File: src/rtl/lcd_pkg.sv
// Shared definitions for the LCD write path: FSM state encoding and the
// default abandon timeout for a single byte write.
package lcd_pkg;

  localparam logic [15:0] TIMEOUT_CYC_DEF = 16'd20000;

  localparam logic [2:0] ST_IDLE  = 3'd0;
  localparam logic [2:0] ST_ISSUE = 3'd1;
  localparam logic [2:0] ST_WAIT  = 3'd2;
  localparam logic [2:0] ST_ACK   = 3'd3;
  localparam logic [2:0] ST_HOLD  = 3'd4;

endpackage

File: src/rtl/lcd_write_arbiter.sv
// Two-requester round-robin arbiter in front of the I2C byte-write engine.
// The owner keeps the engine for its whole burst; a stalled engine is abandoned after TIMEOUT_CYC cycles.
module lcd_write_arbiter
  import lcd_pkg::*;
#(
  parameter logic [15:0] TIMEOUT_CYC = TIMEOUT_CYC_DEF
) (
  input  logic       clk_1MHz,
  input  logic       rst_n,
  input  logic       req0,
  input  logic       req1,
  input  logic [7:0] data0,
  input  logic [7:0] data1,
  input  logic       cd0,
  input  logic       cd1,
  input  logic       last0,
  input  logic       last1,
  output logic       ack0,
  output logic       ack1,
  output logic       grant0,
  output logic       grant1,
  output logic       ena_write,
  output logic [7:0] data,
  output logic       cmd_data,
  input  logic       done_write,
  output logic       busy,
  output logic       timeout_err
);

  logic [2:0]  state;
  logic        owner;
  logic        ptr;
  logic        last_q;
  logic [15:0] cnt;

  logic        pick;
  logic        src;
  logic        owner_req;
  logic [7:0]  sel_data;
  logic        sel_cd;
  logic        sel_last;

  // The pointer only breaks ties; a lone requester always wins.
  assign pick      = (req0 && req1) ? ptr : req1;
  assign owner_req = owner ? req1 : req0;
  assign src       = (state == ST_HOLD) ? owner : pick;
  assign sel_data  = src ? data1 : data0;
  assign sel_cd    = src ? cd1   : cd0;
  assign sel_last  = src ? last1 : last0;

  assign ena_write = (state == ST_ISSUE);
  assign busy      = (state != ST_IDLE);
  assign grant0    = busy && !owner;
  assign grant1    = busy && owner;
  assign ack0      = (state == ST_ACK) && !owner;
  assign ack1      = (state == ST_ACK) && owner;

  always_ff @(posedge clk_1MHz or negedge rst_n) begin
    if (!rst_n) begin
      state       <= ST_IDLE;
      owner       <= 1'b0;
      ptr         <= 1'b0;
      last_q      <= 1'b0;
      cnt         <= 16'd0;
      data        <= 8'h00;
      cmd_data    <= 1'b0;
      timeout_err <= 1'b0;
    end else begin
      case (state)
        ST_IDLE: begin
          if (req0 || req1) begin
            owner    <= pick;
            data     <= sel_data;
            cmd_data <= sel_cd;
            last_q   <= sel_last;
            state    <= ST_ISSUE;
          end
        end
        ST_ISSUE: begin
          cnt   <= 16'd0;
          state <= ST_WAIT;
        end
        ST_WAIT: begin
          // cnt holds the number of WAIT cycles already elapsed before this one
          if (done_write) begin
            state <= ST_ACK;
          end else if (cnt == TIMEOUT_CYC - 16'd1) begin
            timeout_err <= 1'b1;
            ptr         <= !owner;
            state       <= ST_IDLE;
          end else begin
            cnt <= cnt + 16'd1;
          end
        end
        ST_ACK: begin
          if (last_q) begin
            ptr   <= !owner;
            state <= ST_IDLE;
          end else begin
            state <= ST_HOLD;
          end
        end
        ST_HOLD: begin
          if (owner_req) begin
            data     <= sel_data;
            cmd_data <= sel_cd;
            last_q   <= sel_last;
            state    <= ST_ISSUE;
          end else begin
            ptr   <= !owner;
            state <= ST_IDLE;
          end
        end
        default: state <= ST_IDLE;
      endcase
    end
  end

endmodule

File: config.mk
export PLATFORM = asap7
export DESIGN_NAME = lcd_write_arbiter
export DESIGN_NICKNAME = d
export VERILOG_FILES = /design/src/rtl/lcd_pkg.sv /design/src/rtl/lcd_write_arbiter.sv
export SDC_FILE = /design/constraint.sdc
export NUM_CORES = 1
export LEC_CHECK = 0
export ABC_AREA = 1
export CAP_MARGIN = 25
export CELL_PAD_IN_SITES_DETAIL_PLACEMENT = 1
export CELL_PAD_IN_SITES_GLOBAL_PLACEMENT = 1
export CORE_MARGIN = 1.2
export CORE_UTILIZATION = 35
export CORNER = TC
export CTS_CLUSTER_SIZE = 14
export DETAILED_ROUTE_END_ITERATION = 8
export DONT_BUFFER_PORTS = 1
export HOLD_SLACK_MARGIN = 10.0
export PLACE_DENSITY_LB_ADDON = 0.2
export SLEW_MARGIN = 10
export SYNTH_ARGS = -nofsm -noshare
export SYNTH_HDL_FRONTEND = slang
export SYNTH_SLANG_ARGS = --single-unit
File: constraint.sdc
# times in ps, capacitances in fF
create_clock -name clk_1MHz -period 275 [get_ports clk_1MHz]
set_input_delay 41.25 -clock clk_1MHz [delete_from_list [all_inputs] [get_ports clk_1MHz]]
set_output_delay 41.25 -clock clk_1MHz [all_outputs]
set_load 0.5 [all_outputs]
=== Word-level counts from Yosys, hierarchy flattened ===
Cells that the tools add are included.

* Register bits after elaboration: 32
* Input bits: 25
* Output and inout port bits: 16
* Word-level logic and storage cells: 70

* Add/sub/neg operators: 1
* Equal/unequal tests: 13
* Mux-type cells: 29
* Bitwise gates (word level): 1
* Reduce and logical (&&, ||, !) cells: 18

{| class="wikitable"
|+ Operator list
! cell !! number
|-
| $mux W16 || 2
|-
| $pmux W16 S2 || 1
|-
| $mux W8 || 3
|-
| $add A16 B1 Y16 const B || 1
|-
| $eq A16 B15 Y1 const B || 1
|-
| $pmux W8 S2 || 1
|-
| $pmux W3 S5 || 1
|-
| $mux W1 || 14
|-
| $ne A2 B2 Y1 const B || 7
|-
| $mux W3 || 4
|-
| $reduce_and A3 Y1 || 3
|-
| $eq A3 B2 Y1 const B || 2
|-
| $reduce_bool A3 Y1 || 2
|-
| $logic_and A1 B1 Y1 || 5
|-
| $reduce_and A5 Y1 || 1
|-
| $pmux W1 S2 || 2
|-
| $reduce_and A2 Y1 || 2
|-
| $reduce_bool A2 Y1 || 2
|-
| $eq A3 B1 Y1 const B || 1
|-
| $eq A3 B3 Y1 const B || 1
|-
| $logic_not A3 Y1 || 1
|-
| $ne A3 B3 Y1 const B || 1
|-
| $pmux W1 S3 || 1
|-
| $logic_not A1 Y1 || 1
|-
| other kinds (2) || 2
|}

=== Logic depth before layout (Yosys ltp) ===
Gate-level depths: netlist (run 1).

* Word-level depth: 6
* Depth in mapped cells: 9
* Mapped depth without buffers: 8

=== Least setup slack after synthesis (run 1) ===
OpenSTA, ideal clock, no wires.

* Path type: flip-flop to flip-flop
* Start point: reg state[2]
* End point: reg cnt[7]
* Setup time: 26.2 ps
* Arrival time: 261.2 ps
* Data required time: 248.8 ps
* Setup slack: -12.3 ps
* Cell stages (with the launch flop): 9
* Path buffers: 1
* Clock period less this slack: 287.3 ps
* Cells stage by stage: DFFASRHQNx1 INVx2 NOR2x1 NAND2x2 NOR2x1 OAI21x1 BUFx3 OAI21x1 AOI21x1

* Cells in the longest elaborated chain, start to end: 3
* Elaborated cells between the ends (all ways): 7
* Those cells by class: eq/ne: 4; mux: 1; reduce/logical: 2

{| class="wikitable"
|+ RTL lines
! what !! RTL line !! source
|-
| start, declared || lcd_write_arbiter.sv:30 || <nowiki>logic [2:0] state;</nowiki>
|-
| start signal, assigned || lcd_write_arbiter.sv:60 || <nowiki>state <= ST_IDLE;</nowiki>
|-
| start signal, assigned || lcd_write_arbiter.sv:76 || <nowiki>state <= ST_ISSUE;</nowiki>
|-
| start signal, assigned || lcd_write_arbiter.sv:81 || <nowiki>state <= ST_WAIT;</nowiki>
|-
| $eq A3 B2 Y1 / $eq A3 B1 Y1 (equally long branches) || lcd_write_arbiter.sv:69 || <nowiki>case (state)</nowiki>
|-
| $ne A2 B2 Y1 (no line) / $reduce_bool A2 Y1 (equally long branches) || n/a ||
|-
| $reduce_and A3 Y1 (no line) || n/a ||
|-
| end signal, assigned || lcd_write_arbiter.sv:92 || <nowiki>cnt <= cnt + 16'd1;</nowiki>
|-
| end, declared || lcd_write_arbiter.sv:34 || <nowiki>logic [15:0] cnt;</nowiki>
|}

Parallel ways exist; a longest one is shown, timed or not.
A chain may end at the register's enable or synchronous reset.

=== Worst setup path in the final report (run 1) ===
* Start point: reg cnt[7]
* End point: reg cnt[0]

* Cells in the longest elaborated chain, start to end: 3

{| class="wikitable"
|+ RTL lines
! what !! RTL line !! source
|-
| $eq A16 B15 Y1 || lcd_write_arbiter.sv:87 || <nowiki>end else if (cnt == TIMEOUT_CYC - 16'd1) begin</nowiki>
|-
| $ne A2 B2 Y1 (no line) || n/a ||
|-
| $reduce_and A3 Y1 (no line) || n/a ||
|}

Every way passes these cells.

==> impl_results.html, run 1 <==
<table>
<tr><th>Metric</th><th>Value</th></tr>
<tr><th colspan="2">CTS</th></tr>
<tr><td>Max Buffers Root-to-Sink</td><td>2</td></tr>
<tr><td>Inserted Clock Buffers</td><td>5</td></tr>
<tr><td>Insertion delay of the later-clocked pin in the worst-skew pair</td><td>53 ps</td></tr>
<tr><td>Clock sink total</td><td>32</td></tr>
<tr><td>Clock transition time at the flip-flop clock pins of the worst setup and hold paths</td><td>~33 ps</td></tr>
<tr><td>TritonCTS clock tree</td><td>built</td></tr>
<tr><td>Cell at the root of the clock tree</td><td>BUFx2</td></tr>
<tr><td>Number of H-tree levels</td><td>2</td></tr>
<tr><th colspan="2">STA</th></tr>
<tr><td>Achievable Freq</td><td>around 3.7 GHz</td></tr>
<tr><td>Portion of the clock cycle consumed by the worst path in the final layout</td><td>a little under 100%</td></tr>
<tr><td>Worst slew slack as a fraction of its limit</td><td>53.66%</td></tr>
<tr><td>Hold violation count in the final report</td><td>0</td></tr>
<tr><td>Final setup violating endpoints</td><td>0</td></tr>
<tr><td>Worst Max-Slew Pin Slew</td><td>between 100 and 150 ps</td></tr>
<tr><td>Final WS setup</td><td>roughly 7.3 ps</td></tr>
<tr><td>Number of pins with negative max-slew slack in the final report</td><td>0</td></tr>
<tr><td>Shortest period the worst path allows</td><td>about 270 ps</td></tr>
<tr><td>RSZ-0062 raised after global routing</td><td>yes</td></tr>
<tr><td>Clock skew after layout</td><td>between 4 and 5 ps</td></tr>
<tr><th colspan="2">Logic synthesis</th></tr>
<tr><td>Top_reg_cell synth</td><td>DFFASRHQNx1</td></tr>
<tr><td>Number of warnings reported in the yosys synthesis log</td><td>1</td></tr>
<tr><td>Post-Synthesis Mean Instance Area</td><td>about 0.12 sq um</td></tr>
<tr><td>Seq cells post-synth</td><td>32</td></tr>
<tr><td>Asr flop ratio synth</td><td>100.0%</td></tr>
<tr><td>Synth area leaders</td><td>DFFASRHQNx1, OAI21x1, NAND2x1</td></tr>
<tr><td>Yosys top cell area share</td><td>between 30 and 40%</td></tr>
<tr><td>Cell variety after synth</td><td>23</td></tr>
<tr><td>Summed instance area of the synthesized netlist</td><td>36.96 sq um</td></tr>
<tr><td>Part of the Yosys area used for sequential elements</td><td>about a third</td></tr>
<tr><td>Biggest area consumer among synthesized cells</td><td>DFFASRHQNx1</td></tr>
<tr><td>Synthesized netlist cell count</td><td>just over 300</td></tr>
<tr><th colspan="2">Die</th></tr>
<tr><td>Die Span Y</td><td>about 13 um</td></tr>
<tr><td>Starting Density</td><td>36.25%</td></tr>
<tr><td>Row Count</td><td>37</td></tr>
<tr><td>Top-Level Pins</td><td>between 40 and 50</td></tr>
<tr><td>Floorplan core area</td><td>roughly 100 sq um</td></tr>
<tr><td>X dimension of the die</td><td>around 13 um</td></tr>
<tr><td>Full die area</td><td>between 150 and 200 sq um</td></tr>
<tr><th colspan="2">Global route</th></tr>
<tr><td>Residual overflow from global routing</td><td>0</td></tr>
<tr><td>Wire length of the first global-routing pass</td><td>roughly 1300 um</td></tr>
<tr><td>Pin count of the biggest net entering global routing</td><td>33</td></tr>
<tr><td>Total global routing track utilization</td><td>between 6 and 7%</td></tr>
<tr><td>Vias in the first global route</td><td>2754</td></tr>
<tr><th colspan="2">Route</th></tr>
<tr><td>DRC errors left</td><td>0</td></tr>
<tr><td>Violation count after the first detailed-routing iteration</td><td>34</td></tr>
<tr><td>Wire length after detailed routing</td><td>834 um</td></tr>
<tr><td>M2 WL</td><td>between 300 and 400 um</td></tr>
<tr><td>Per-cell routed wire length</td><td>about 1.7 um</td></tr>
<tr><td>Number of nets still failing antenna checks after routing</td><td>0</td></tr>
<tr><td>Post-DR vias/cell</td><td>5.609</td></tr>
<tr><td>Detail Route M4 WL</td><td>approximately 37 um</td></tr>
<tr><td>Via Count</td><td>between 2000 and 3000</td></tr>
<tr><td>TritonRoute pass-1 iters</td><td>3</td></tr>
<tr><td>WL M3</td><td>approximately 440 um</td></tr>
<tr><th colspan="2">Placement</th></tr>
<tr><td>Post-place setup slack</td><td>about 2.2 ps</td></tr>
<tr><td>Number of buffers inserted by port buffering</td><td>0</td></tr>
<tr><td>Placer's final routability congestion estimate</td><td>0.5574</td></tr>
<tr><td>Detailed placement HPWL</td><td>592.5 um</td></tr>
<tr><td>Standard cell area after detailed placement</td><td>43.11 sq um</td></tr>
<tr><th colspan="2">Pwr</th></tr>
<tr><td>IR Drop Worst-Case VDD</td><td>~6.3 mV</td></tr>
<tr><td>Total power divided by cell area</td><td>around 16000 nW/um^2</td></tr>
<tr><td>Overall power consumption</td><td>about 750 uW</td></tr>
<tr><td>Leakage component of the power</td><td>~0.037 uW</td></tr>
<tr><th colspan="2">Cells and area</th></tr>
<tr><td>Area growth from synthesis to final layout</td><td>29.98%</td></tr>
<tr><td>Net total in the final layout</td><td>438</td></tr>
<tr><td>Diodes inserted</td><td>0</td></tr>
<tr><td>Post-layout util</td><td>approximately 47%</td></tr>
<tr><td>Multi-input gate area</td><td>22.25 sq um</td></tr>
<tr><td>Storage cell area</td><td>12.13 sq um</td></tr>
<tr><td>Fraction of final layout cells with drive strength greater than 1</td><td>29.47%</td></tr>
<tr><td>Total non-filler cell area in the finished layout</td><td>~48 sq um</td></tr>
<tr><td>Count of fill cells added during filler insertion</td><td>720</td></tr>
<tr><th colspan="2">Outcome</th></tr>
<tr><td>Run status</td><td>complete, no violations</td></tr>
<tr><th colspan="2">Worst setup path</th></tr>
<tr><td>CP max stage delay</td><td>roughly 86 ps</td></tr>
<tr><td>Highest fanout seen on the critical path</td><td>11</td></tr>
<tr><td>Required time reported for the critical path endpoint</td><td>between 300 and 400 ps</td></tr>
<tr><td>Endpoint kind of the worst setup timing path</td><td>register</td></tr>
<tr><td>Crit path DAT</td><td>~300 ps</td></tr>
<tr><td>CP Launch Type</td><td>register</td></tr>
<tr><td>Most common cell type on the critical path</td><td>NAND2x1</td></tr>
<tr><td>Sequence of cells on the critical path</td><td>NAND2x1, NOR2x1, NAND2x1, OAI21x1, BUFx3, NAND2x1, OA21x2</td></tr>
<tr><td>Max stage delay cell, worst path</td><td>DFFASRHQNx1</td></tr>
<tr><td>Critical path class</td><td>reg2reg</td></tr>
<tr><th colspan="2">Min path</th></tr>
<tr><td>Hold/Removal Path Class</td><td>in2async</td></tr>
<tr><th colspan="2">Run</th></tr>
<tr><td>Number of max-cap violations</td><td>0</td></tr>
</table>
==> synth_stat cells (all sizes together) (2+ instances only) <==
| library cell | number |
|---|---|
| NAND3 | 10 |
| NOR2 | 47 |
| OAI21 | 43 |
| INV | 55 |
| OA21 | 3 |
| AOI21 | 14 |
| NAND2 | 57 |
| DFFASRHQN | 32 |
| OR3 | 3 |
| BUF | 9 |
| AO21 | 4 |
| OR2 | 2 |
| AND3 | 4 |
| AND2 | 9 |
| XOR2 | 2 |
| NOR3 | 6 |
==> metrics by stage <==
step	hold slack (ps)	instances	TNS (ps)
2_1_floorplan	20.09	334	-47.34
3_3_place_gp	20.71	435	0
3_5_place_dp	20.79	435	0
4_1_cts	10.78	479	0
5_1_grt	10.39	488	-4.759
6_report	10.08	488	0
==> layout make-up <==
class	instances	area share, %
multi-input cells	207	46.31
inverters	55	5.159
flip-flops and latches	32	25.25
clock inverters	1	0.1517
repair buffers	80	14.23
well taps	74	4.492
clock buffers	7	1.487
tie cells	32	2.914
==> critical path, delay by kind of cell, from the launching register on <==
family                 cells  cell delay [ps]
AO/OA/AOI/OAI              2               40
flip-flops                 1               86
AND/OR/NAND/NOR            4               85
buffers and inverters      1               36
==> timing repair <==
| action | 4_1_cts | 5_1_grt |
|---|---|---|
| resized for setup | 6 | 10 |
| setup endpoints to repair | 5 | 26 |
| pin swaps | 0 | 1 |
| endpoints found under the hold margin | 46 | 1 |
| hold buffers | 34 | 1 |
| setup buffers | 2 | 6 |
| cloned | 0 | 2 |
==> path summary, 6_finish.rpt <==
check,startpoint,endpoint,slack (ps),cells past startpoint
worst max-delay path,cnt[7],cnt[0],7,7
worst min-delay path,rst_n,state[2],10,1
worst max register to register,cnt[7],cnt[0],7,7
worst min register to register,ptr,ptr,67,3
max in group asynchronous,rst_n,cnt[12],231,1
min in group clk_1MHz,req0,state[0],14,2
==> cell families (layout without fill, tap and decap cells) <==
kind of cell	count (synthesis)	in the layout	share of synthesized area (%)
and+or+nand+nor	138	139	37.08
AOI/OAI and AO/OA	65	65	20.16
buffers and inverters	64	143	8.521
DFF	32	32	32.82
other	1	32	0.1183
xor gates and xnor gates	3	3	1.302
==> sequential cells by signal (all words and copies together) (netlist names) <==
register	flops
state	3
cnt	16
timeout_err	1
last_q	1
data	8
cmd_data	1
ptr	1
owner	1
==> per-layer routing <==
layer  vias up  share of wire, %  track usage [%]
M6           0                 0                0
M2        1499                40            13.49
M4          30               4.4            1.686
M7           -                 0                0
M5           0               3.2            1.937
M1        1121                 -                -
M3          87                53            13.41
==> cells in the final DEF (no fill, tap or decap), types with 7 or more instances in the layout <==
cell,instances
NAND3x1,10
INVx1,50
BUFx2,40
TIEHIx1,32
DFFASRHQNx1,32
NAND2x1,53
OAI21x1,43
AND2x2,7
AOI21x1,14
NOR2x1,41
BUFx3,38
==> power breakdown <==
part	switching, uW	internal [uW]	leakage, uW
Sequential	19.3	160	0.00498
Combinational	282	191	0.0307
Clock	49.8	44.2	0.000895
(Power assumes the default switching activity.)
==> inputs of run 2 (changes only) <==
--- a/config.mk
+++ b/config.mk
@@ -15,6 +15,7 @@
 export CTS_CLUSTER_SIZE = 14
 export DETAILED_ROUTE_END_ITERATION = 8
 export DONT_BUFFER_PORTS = 1
+export GPL_TIMING_DRIVEN = 0
 export HOLD_SLACK_MARGIN = 10.0
 export PLACE_DENSITY_LB_ADDON = 0.2
 export SLEW_MARGIN = 10
==> run 2 against run 1 <==
  * Critical path depth rose by 1
  * Clock skew barely moved
  * Count of clock-buffer cells in the layout did not move
  * First-iteration DRC count fell by 12%
  * Routed wire length fell by 4.6%
  * Sequential share of layout area rose by 0.55 points
  * Total power fell by 4.5%
  * Largest power group unchanged
  * Combinational power fell by 7.2%
  * Final cell count fell by 1.8%
==> impl_results.html, run 2 (synthesis gave the netlist of run 1 again) <==
<table>
<tr><th>Metric</th><th>Value</th></tr>
<tr><th colspan="2">Die</th></tr>
<tr><td>Top-Level Pins</td><td>41 (unchanged)</td></tr>
<tr><td>Row Count</td><td>37 (unchanged)</td></tr>
<tr><td>Die Span Y</td><td>12.68 um (unchanged)</td></tr>
<tr><td>Full die area</td><td>160.7 sq um (unchanged)</td></tr>
<tr><td>X dimension of the die</td><td>12.68 um (unchanged)</td></tr>
<tr><td>Starting Density</td><td>36.25% (unchanged)</td></tr>
<tr><td>Floorplan core area</td><td>102.0 sq um (unchanged)</td></tr>
<tr><th colspan="2">Route</th></tr>
<tr><td>Number of nets still failing antenna checks after routing</td><td>0 (unchanged)</td></tr>
<tr><td>Wire length after detailed routing</td><td>796 um (was 834 um)</td></tr>
<tr><td>Post-DR vias/cell</td><td>5.697 (was 5.609)</td></tr>
<tr><td>DRC errors left</td><td>0 (unchanged)</td></tr>
<tr><td>Violation count after the first detailed-routing iteration</td><td>30 (was 34)</td></tr>
<tr><td>Via Count</td><td>2729 (was 2737)</td></tr>
<tr><td>Per-cell routed wire length</td><td>1.662 um (was 1.709 um)</td></tr>
<tr><td>TritonRoute pass-1 iters</td><td>3 (unchanged)</td></tr>
<tr><th colspan="2">STA</th></tr>
<tr><td>Shortest period the worst path allows</td><td>266.4 ps (was 267.7 ps)</td></tr>
<tr><td>Worst Max-Slew Pin Slew</td><td>150.4 ps (was 148.3 ps)</td></tr>
<tr><td>Hold violation count in the final report</td><td>0 (unchanged)</td></tr>
<tr><td>Portion of the clock cycle consumed by the worst path in the final layout</td><td>96.88% (was 97.33%)</td></tr>
<tr><td>RSZ-0062 raised after global routing</td><td>yes (unchanged)</td></tr>
<tr><td>Achievable Freq</td><td>3.753 GHz (was 3.736 GHz)</td></tr>
<tr><td>Worst slew slack as a fraction of its limit</td><td>53.01% (was 53.66%)</td></tr>
<tr><td>Final setup violating endpoints</td><td>0 (unchanged)</td></tr>
<tr><td>Clock skew after layout</td><td>4.395 ps (was 4.407 ps)</td></tr>
<tr><td>Number of pins with negative max-slew slack in the final report</td><td>0 (unchanged)</td></tr>
<tr><th colspan="2">Cells and area</th></tr>
<tr><td>Net total in the final layout</td><td>429 (was 438)</td></tr>
<tr><td>Fin cells</td><td>479 (was 488)</td></tr>
<tr><td>Diodes inserted</td><td>0 (unchanged)</td></tr>
<tr><td>Commonest cells after routing, fill and taps aside</td><td>INVx1, NAND2x1, BUFx2 (was NAND2x1, INVx1, OAI21x1)</td></tr>
<tr><td>Total non-filler cell area in the finished layout</td><td>47.02 sq um (was 48.04 sq um)</td></tr>
<tr><td>Top reg by flops</td><td>cnt (unchanged)</td></tr>
<tr><td>Area growth from synthesis to final layout</td><td>27.22% (was 29.98%)</td></tr>
<tr><td>Commonest non-fill, non-tap cell in the layout</td><td>INVx1 (was NAND2x1)</td></tr>
<tr><td>Fraction of final layout cells with drive strength greater than 1</td><td>28.40% (was 29.47%)</td></tr>
<tr><td>Number of flip-flops in the largest register</td><td>16 (unchanged)</td></tr>
<tr><td>Largest registers ranked by flip-flop count</td><td>cnt: 16 flops, data: 8 flops, state: 3 flops (unchanged)</td></tr>
<tr><th colspan="2">Pwr</th></tr>
<tr><td>IR Drop Worst-Case VDD</td><td>5.720 mV (was 6.343 mV)</td></tr>
<tr><td>Total power divided by cell area</td><td>15170 nW/um^2 (was 15540 nW/um^2)</td></tr>
<tr><td>Switching component of the power</td><td>343.6 uW (was 351.3 uW)</td></tr>
<tr><td>Fraction of power spent switching nets</td><td>48.18% (was 47.06%)</td></tr>
<tr><td>Clock Power Share</td><td>13.1% (was 12.6%)</td></tr>
<tr><td>Leakage component of the power</td><td>0.03481 uW (was 0.03662 uW)</td></tr>
<tr><td>Internal Pwr Total</td><td>369.5 uW (was 395.2 uW)</td></tr>
<tr><td>Combinational share of power</td><td>61.6% (was 63.4%)</td></tr>
<tr><td>Proportion of power drawn by flip-flops and latches</td><td>25.3% (was 24.0%)</td></tr>
<tr><th colspan="2">Global route</th></tr>
<tr><td>Residual overflow from global routing</td><td>0 (unchanged)</td></tr>
<tr><td>Vias in the first global route</td><td>2665 (was 2754)</td></tr>
<tr><td>Total global routing track utilization</td><td>6.201% (was 6.300%)</td></tr>
<tr><td>Wire length of the first global-routing pass</td><td>1284 um (was 1314 um)</td></tr>
<tr><td>Pin count of the biggest net entering global routing</td><td>33 (unchanged)</td></tr>
<tr><th colspan="2">Worst setup path</th></tr>
<tr><td>Most common cell type on the critical path</td><td>NAND2x1 (unchanged)</td></tr>
<tr><td>Critical path class</td><td>reg2reg (unchanged)</td></tr>
<tr><td>CP Launch Type</td><td>register (unchanged)</td></tr>
<tr><td>Max stage delay cell, worst path</td><td>DFFASRHQNx1 (unchanged)</td></tr>
<tr><td>Number of cells on the worst reg-to-reg path</td><td>8 (was 7)</td></tr>
<tr><td>Highest fanout seen on the critical path</td><td>6 (was 11)</td></tr>
<tr><td>R2r startpoint</td><td>cnt[7] (unchanged)</td></tr>
<tr><td>CP max stage delay</td><td>85 ps (was 86 ps)</td></tr>
<tr><td>Crit path DAT</td><td>302 ps (was 305 ps)</td></tr>
<tr><td>Endpoint kind of the worst setup timing path</td><td>register (unchanged)</td></tr>
<tr><td>Required time reported for the critical path endpoint</td><td>311 ps (was 312 ps)</td></tr>
<tr><td>Sequence of cells on the critical path</td><td>NAND2x1, NOR2x1, NAND2x1, OAI21x1, BUFx6f, NAND2x2, NAND2x1, NAND2x1 (was NAND2x1, NOR2x1, NAND2x1, OAI21x1, BUFx3, NAND2x1, OA21x2)</td></tr>
<tr><td>Reg-to-reg slack, setup</td><td>9 ps (was 7 ps)</td></tr>
<tr><td>Critical R2R Capture</td><td>cnt[2] (was cnt[0])</td></tr>
<tr><td>Source of the critical timing path</td><td>cnt[7] (unchanged)</td></tr>
<tr><th colspan="2">Run</th></tr>
<tr><td>Number of max-cap violations</td><td>0 (unchanged)</td></tr>
<tr><th colspan="2">Min path</th></tr>
<tr><td>Source of the worst hold timing path</td><td>req0</td></tr>
<tr><td>Hold-critical path endpoint</td><td>owner</td></tr>
<tr><td>Hold/Removal Path Class</td><td>in2reg (was in2async)</td></tr>
<tr><td>Worst hold stages</td><td>3</td></tr>
<tr><th colspan="2">CTS</th></tr>
<tr><td>Inserted Clock Buffers</td><td>5 (unchanged)</td></tr>
<tr><td>Clock transition time at the flip-flop clock pins of the worst setup and hold paths</td><td>33 ps (about the same)</td></tr>
<tr><td>TritonCTS clock tree</td><td>built (unchanged)</td></tr>
<tr><td>Insertion delay of the later-clocked pin in the worst-skew pair</td><td>52 ps (was 53 ps)</td></tr>
<tr><td>Number of H-tree levels</td><td>2 (unchanged)</td></tr>
<tr><td>Clock sink total</td><td>32 (unchanged)</td></tr>
<tr><td>Cell at the root of the clock tree</td><td>BUFx2 (unchanged)</td></tr>
<tr><td>Max Buffers Root-to-Sink</td><td>2 (unchanged)</td></tr>
<tr><th colspan="2">Outcome</th></tr>
<tr><td>Run status</td><td>complete, no violations (unchanged)</td></tr>
<tr><th colspan="2">Placement</th></tr>
<tr><td>Cell total after placement</td><td>408 (was 435)</td></tr>
<tr><td>Number of buffers inserted by port buffering</td><td>0 (unchanged)</td></tr>
<tr><td>Placer's final routability congestion estimate</td><td>0.5364 (was 0.5574)</td></tr>
<tr><td>Detailed placement HPWL</td><td>562.5 um (was 592.5 um)</td></tr>
<tr><td>Standard cell area after detailed placement</td><td>40.56 sq um (was 43.11 sq um)</td></tr>
</table>
run 2: worst max path at each step:
stage                         end
after floorplan           cnt[10]
after global placement    cnt[10]
after detailed placement  cnt[10]
after CTS                  cnt[0]
after global routing         ack1
final                      cnt[2]
run 2: worst max-delay path, delay by kind of cell, from the launching register on:
kind | cells | cell delay [ps]
DFF | 1 | 85
AOI/OAI and AO/OA | 1 | 20
and+or+nand+nor | 6 | 119
buffers and inverters | 1 | 23
run 2: metrics by stage:
step                      hold slack [ps]  setup WS [ps]  util (%)  power (uW)  TNS (ps)
after CTS                           11.22         0.2131     44.74       701.3         0
after floorplan                     20.09         -7.268         -       506.6    -47.34
after global routing                12.67        -0.8223     46.12       749.1    -1.501
after detailed placement            20.90         -39.58     39.78       551.2    -665.3
after global placement              20.70         -38.93     39.78       547.9    -639.5
final                               16.03          8.576     46.12       713.1         0
run 2: area by class of cell:
type	instances	area, sq um
Buffer	8	0.8165
Clock buffer	7	0.7144
Clock inverter	1	0.07290
Fill cell	708	54.94
Inverter	55	2.464
Multi-Input combinational cell	206	22.05
Sequential cell	32	12.13
Tap cell	74	2.158
Tie cell	32	1.400
Timing Repair Buffer	64	5.220
run 2: power by group through the flow:
stage | combinational, uW | sequential (uW) | clock (uW)
final | 439 | 180 | 93.7
after global routing | 466 | 182 | 101
after detailed placement | 360 | 191 | 0
after global placement | 357 | 191 | 0
after floorplan | 318 | 189 | 0
after CTS | 426 | 179 | 96.5
run 2: timing repair:
action | CTS | global route
gates resized for setup | 3 | 9
setup buffers | 19 | 7
pin swaps | 2 | 4
cloned | 0 | 1
hold buffers | 34 | 3
endpoints found under the hold margin | 46 | 4
setup endpoints to repair | 31 | 24
run 2: metal layers:
layer  wire [um]  vias to the layer above  part of all wire (%)  track usage [%]
M7             0                        -                     0                0
M6             0                        0                     0                0
M5            33                        0                   4.1            2.189
M4            35                       25                   4.4            1.515
M3           408                       87                    51            13.08
M2           319                     1515                    40            13.32
M1             -                     1102                     -                -
==> inputs of run 3 (changes only) <==
--- a/config.mk
+++ b/config.mk
@@ -10,7 +10,7 @@
 export CELL_PAD_IN_SITES_DETAIL_PLACEMENT = 1
 export CELL_PAD_IN_SITES_GLOBAL_PLACEMENT = 1
 export CORE_MARGIN = 1.2
-export CORE_UTILIZATION = 35
+export CORE_UTILIZATION = 45
 export CORNER = TC
 export CTS_CLUSTER_SIZE = 14
 export DETAILED_ROUTE_END_ITERATION = 8
==> run 3 against run 2 <==
  * Routed wire length up 2.4%
  * Worst setup slack worse by 5.0 ps
  * Count of clock-buffer cells in the layout unchanged
  * Die area down 18%
  * Register-to-register slack worse by 5 ps
  * First-iteration DRC count up 33%
  * Clock power up 1%
  * Total power up 0.75%
  * Clock skew up 0.96 ps
  * Worst hold slack worse by 5.4 ps
  * Flip-flop and latch count unchanged
  * Highest routed layer unchanged
==> impl_results.html, run 3 (synthesis gave the netlist of run 1 again) <==
<table>
<tr><th>Metric</th><th>Value</th></tr>
<tr><th colspan="2">Die</th></tr>
<tr><td>Starting Density</td><td>46.00% (was 36.25%)</td></tr>
<tr><td>Floorplan core area</td><td>80.35 sq um (was 102.0 sq um)</td></tr>
<tr><td>Die Span Y</td><td>11.46 um (was 12.68 um)</td></tr>
<tr><td>Top-Level Pins</td><td>41 (unchanged)</td></tr>
<tr><td>X dimension of the die</td><td>11.46 um (was 12.68 um)</td></tr>
<tr><td>Row Count</td><td>33 (was 37)</td></tr>
<tr><td>Full die area</td><td>131.4 sq um (was 160.7 sq um)</td></tr>
<tr><th colspan="2">CTS</th></tr>
<tr><td>Insertion delay of the later-clocked pin in the worst-skew pair</td><td>52 ps (about the same)</td></tr>
<tr><td>Clock transition time at the flip-flop clock pins of the worst setup and hold paths</td><td>33 ps (about the same)</td></tr>
<tr><td>Cell at the root of the clock tree</td><td>BUFx2 (unchanged)</td></tr>
<tr><td>Number of H-tree levels</td><td>2 (unchanged)</td></tr>
<tr><td>Clock sink total</td><td>32 (unchanged)</td></tr>
<tr><td>TritonCTS clock tree</td><td>built (unchanged)</td></tr>
<tr><td>Inserted Clock Buffers</td><td>5 (unchanged)</td></tr>
<tr><td>Max Buffers Root-to-Sink</td><td>2 (unchanged)</td></tr>
<tr><th colspan="2">STA</th></tr>
<tr><td>Achievable Freq</td><td>3.684 GHz (was 3.753 GHz)</td></tr>
<tr><td>Portion of the clock cycle consumed by the worst path in the final layout</td><td>98.71% (was 96.88%)</td></tr>
<tr><td>Final setup violating endpoints</td><td>0 (unchanged)</td></tr>
<tr><td>Clock skew after layout</td><td>5.350 ps (was 4.395 ps)</td></tr>
<tr><td>Shortest period the worst path allows</td><td>271.5 ps (was 266.4 ps)</td></tr>
<tr><td>Worst slew slack as a fraction of its limit</td><td>54.98% (was 53.01%)</td></tr>
<tr><td>Worst Max-Slew Pin Slew</td><td>144.1 ps (was 150.4 ps)</td></tr>
<tr><td>Hold violation count in the final report</td><td>0 (unchanged)</td></tr>
<tr><td>Number of pins with negative max-slew slack in the final report</td><td>0 (unchanged)</td></tr>
<tr><th colspan="2">Worst setup path</th></tr>
<tr><td>Top Family by Delay on Critical Path</td><td>simple AND/OR/NAND/NOR gates (unchanged)</td></tr>
<tr><td>Highest fanout seen on the critical path</td><td>10 (was 6)</td></tr>
<tr><td>CP Launch Type</td><td>register (unchanged)</td></tr>
<tr><td>Endpoint kind of the worst setup timing path</td><td>register (unchanged)</td></tr>
<tr><td>Sequence of cells on the critical path</td><td>NAND2x1, NOR2x1, NAND2x1, AND2x2, BUFx4f, NAND2x1, OAI21x1 (was NAND2x1, NOR2x1, NAND2x1, OAI21x1, BUFx6f, NAND2x2, NAND2x1, NAND2x1)</td></tr>
<tr><td>Buffering stage count on the worst path with inverters included</td><td>1 (unchanged)</td></tr>
<tr><td>CP max stage delay</td><td>78 ps (was 85 ps)</td></tr>
<tr><td>Required time reported for the critical path endpoint</td><td>307 ps (was 311 ps)</td></tr>
<tr><td>Critical path class</td><td>reg2reg (unchanged)</td></tr>
<tr><td>Most common cell type on the critical path</td><td>NAND2x1 (unchanged)</td></tr>
<tr><td>Max stage delay cell, worst path</td><td>DFFASRHQNx1 (unchanged)</td></tr>
<tr><td>Crit path DAT</td><td>303 ps (was 302 ps)</td></tr>
<tr><th colspan="2">Cells and area</th></tr>
<tr><td>Net total in the final layout</td><td>426 (was 429)</td></tr>
<tr><td>Fin cells</td><td>468 (was 479)</td></tr>
<tr><td>Number of flip-flops in the largest register</td><td>16 (unchanged)</td></tr>
<tr><td>Top reg by flops</td><td>cnt (unchanged)</td></tr>
<tr><td>Total non-filler cell area in the finished layout</td><td>46.45 sq um (was 47.02 sq um)</td></tr>
<tr><td>Post-layout util</td><td>57.81% (was 46.12%)</td></tr>
<tr><td>Largest registers ranked by flip-flop count</td><td>cnt: 16 flops, data: 8 flops, state: 3 flops (unchanged)</td></tr>
<tr><td>Commonest cells after routing, fill and taps aside</td><td>NAND2x1, INVx1, OAI21x1 (was INVx1, NAND2x1, BUFx2)</td></tr>
<tr><td>Diodes inserted</td><td>0 (unchanged)</td></tr>
<tr><td>Commonest non-fill, non-tap cell in the layout</td><td>NAND2x1 (was INVx1)</td></tr>
<tr><td>Fraction of final layout cells with drive strength greater than 1</td><td>28.11% (was 28.40%)</td></tr>
<tr><td>Area growth from synthesis to final layout</td><td>25.68% (was 27.22%)</td></tr>
<tr><th colspan="2">Route</th></tr>
<tr><td>DRC errors left</td><td>0 (unchanged)</td></tr>
<tr><td>Wire length after detailed routing</td><td>815 um (was 796 um)</td></tr>
<tr><td>Violation count after the first detailed-routing iteration</td><td>40 (was 30)</td></tr>
<tr><td>Number of nets still failing antenna checks after routing</td><td>0 (unchanged)</td></tr>
<tr><td>TritonRoute pass-1 iters</td><td>3 (unchanged)</td></tr>
<tr><td>M2 WL</td><td>319 um (unchanged)</td></tr>
<tr><td>Post-DR vias/cell</td><td>5.940 (was 5.697)</td></tr>
<tr><td>Detail Route M4 WL</td><td>53 um (was 35 um)</td></tr>
<tr><td>WL M3</td><td>411 um (was 408 um)</td></tr>
<tr><td>Per-cell routed wire length</td><td>1.741 um (was 1.662 um)</td></tr>
<tr><td>Via Count</td><td>2780 (was 2729)</td></tr>
<tr><th colspan="2">Min path</th></tr>
<tr><td>Hold/Removal Path Class</td><td>in2async (was in2reg)</td></tr>
<tr><th colspan="2">Pwr</th></tr>
<tr><td>IR Drop Worst-Case VDD</td><td>4.521 mV (was 5.720 mV)</td></tr>
<tr><td>Total power divided by cell area</td><td>15470 nW/um^2 (was 15170 nW/um^2)</td></tr>
<tr><td>Leakage component of the power</td><td>0.03409 uW (was 0.03481 uW)</td></tr>
<tr><th colspan="2">Outcome</th></tr>
<tr><td>Run status</td><td>complete, no violations (unchanged)</td></tr>
<tr><th colspan="2">Global route</th></tr>
<tr><td>Total global routing track utilization</td><td>7.671% (was 6.201%)</td></tr>
<tr><td>Vias in the first global route</td><td>2722 (was 2665)</td></tr>
<tr><td>Wire length of the first global-routing pass</td><td>1314 um (was 1284 um)</td></tr>
<tr><td>Pin count of the biggest net entering global routing</td><td>33 (unchanged)</td></tr>
<tr><td>Residual overflow from global routing</td><td>0 (unchanged)</td></tr>
<tr><th colspan="2">Placement</th></tr>
<tr><td>Standard cell area after detailed placement</td><td>40.33 sq um (was 40.56 sq um)</td></tr>
<tr><td>Placer's final routability congestion estimate</td><td>0.5343 (was 0.5364)</td></tr>
<tr><td>Detailed placement HPWL</td><td>529.3 um (was 562.5 um)</td></tr>
<tr><td>Number of buffers inserted by port buffering</td><td>0 (unchanged)</td></tr>
<tr><td>Cell total after placement</td><td>400 (was 408)</td></tr>
<tr><th colspan="2">Run</th></tr>
<tr><td>Number of max-cap violations</td><td>0 (unchanged)</td></tr>
</table>
-- run 3: cell type report --
| class | instances | area (sq um) |
|---|---|---|
| Fill cell | 641 | 33.90 |
| Buffer | 8 | 0.7873 |
| Multi-Input combinational cell | 206 | 21.99 |
| Tap cell | 66 | 1.925 |
| Timing Repair Buffer | 61 | 4.957 |
| Inverter | 55 | 2.479 |
| Sequential cell | 32 | 12.13 |
| Clock buffer | 7 | 0.7144 |
| Clock inverter | 1 | 0.07290 |
| Tie cell | 32 | 1.400 |
-- run 3: through the flow --
step	setup TNS, ps	setup WS, ps	hold WS (ps)	total power, uW
6_report	0	3.538	10.61	718.5
5_1_grt	-26.52	-4.478	11.09	751.5
4_1_cts	0	1.966	11.51	688.8
3_5_place_dp	-665.5	-39.60	20.60	549.1
3_3_place_gp	-640.2	-39.16	20.65	545.4
2_1_floorplan	-47.34	-7.268	20.09	506.6
-- run 3: path summary, 6_finish.rpt --
| path | from | endpoint | slack, ps | cells after the start |
|---|---|---|---|---|
| worst max-delay path | state[0] | data[6] | 4 | 7 |
| worst min-delay path | rst_n | cnt[14] | 11 | 1 |
| worst max register to register | state[0] | data[6] | 4 | 7 |
| worst min register to register | ptr | ptr | 68 | 3 |
| max in group asynchronous | rst_n | data[0] | 232 | 1 |
| min in group clk_1MHz | req1 | state[0] | 14 | 2 |
-- run 3: worst register-to-register path, stage by stage (launching register included) --
cell	delay [ps]
DFFASRHQNx1	78
NAND2x1	35
NOR2x1	31
NAND2x1	26
AND2x2	26
BUFx4f	28
NAND2x1	18
OAI21x1	10
-- run 3: metal layers --
metal  track usage (%)  part of all wire [%]  vias to the layer above
M1                   -                     -                     1096
M2               17.26                    39                     1551
M3               15.97                    50                      109
M4               1.885                   6.5                       24
M5               2.069                   3.7                        0
M6                   0                     0                        0
M7                   0                     0                        -
-- run 3: where the power goes --
group	switching [uW]	leakage, uW	internal (uW)
sequential	18.6	0.00498	160
combinational	279	0.0282	167
clock	50.5	0.000895	44.3
-- run 3: what timing repair did --
item	in CTS	in global routing
setup endpoints to repair	31	30
setup buffers	15	12
hold buffers	34	0
gates resized for setup	2	9
pin swaps	3	4
hold endpoints to repair	46	0
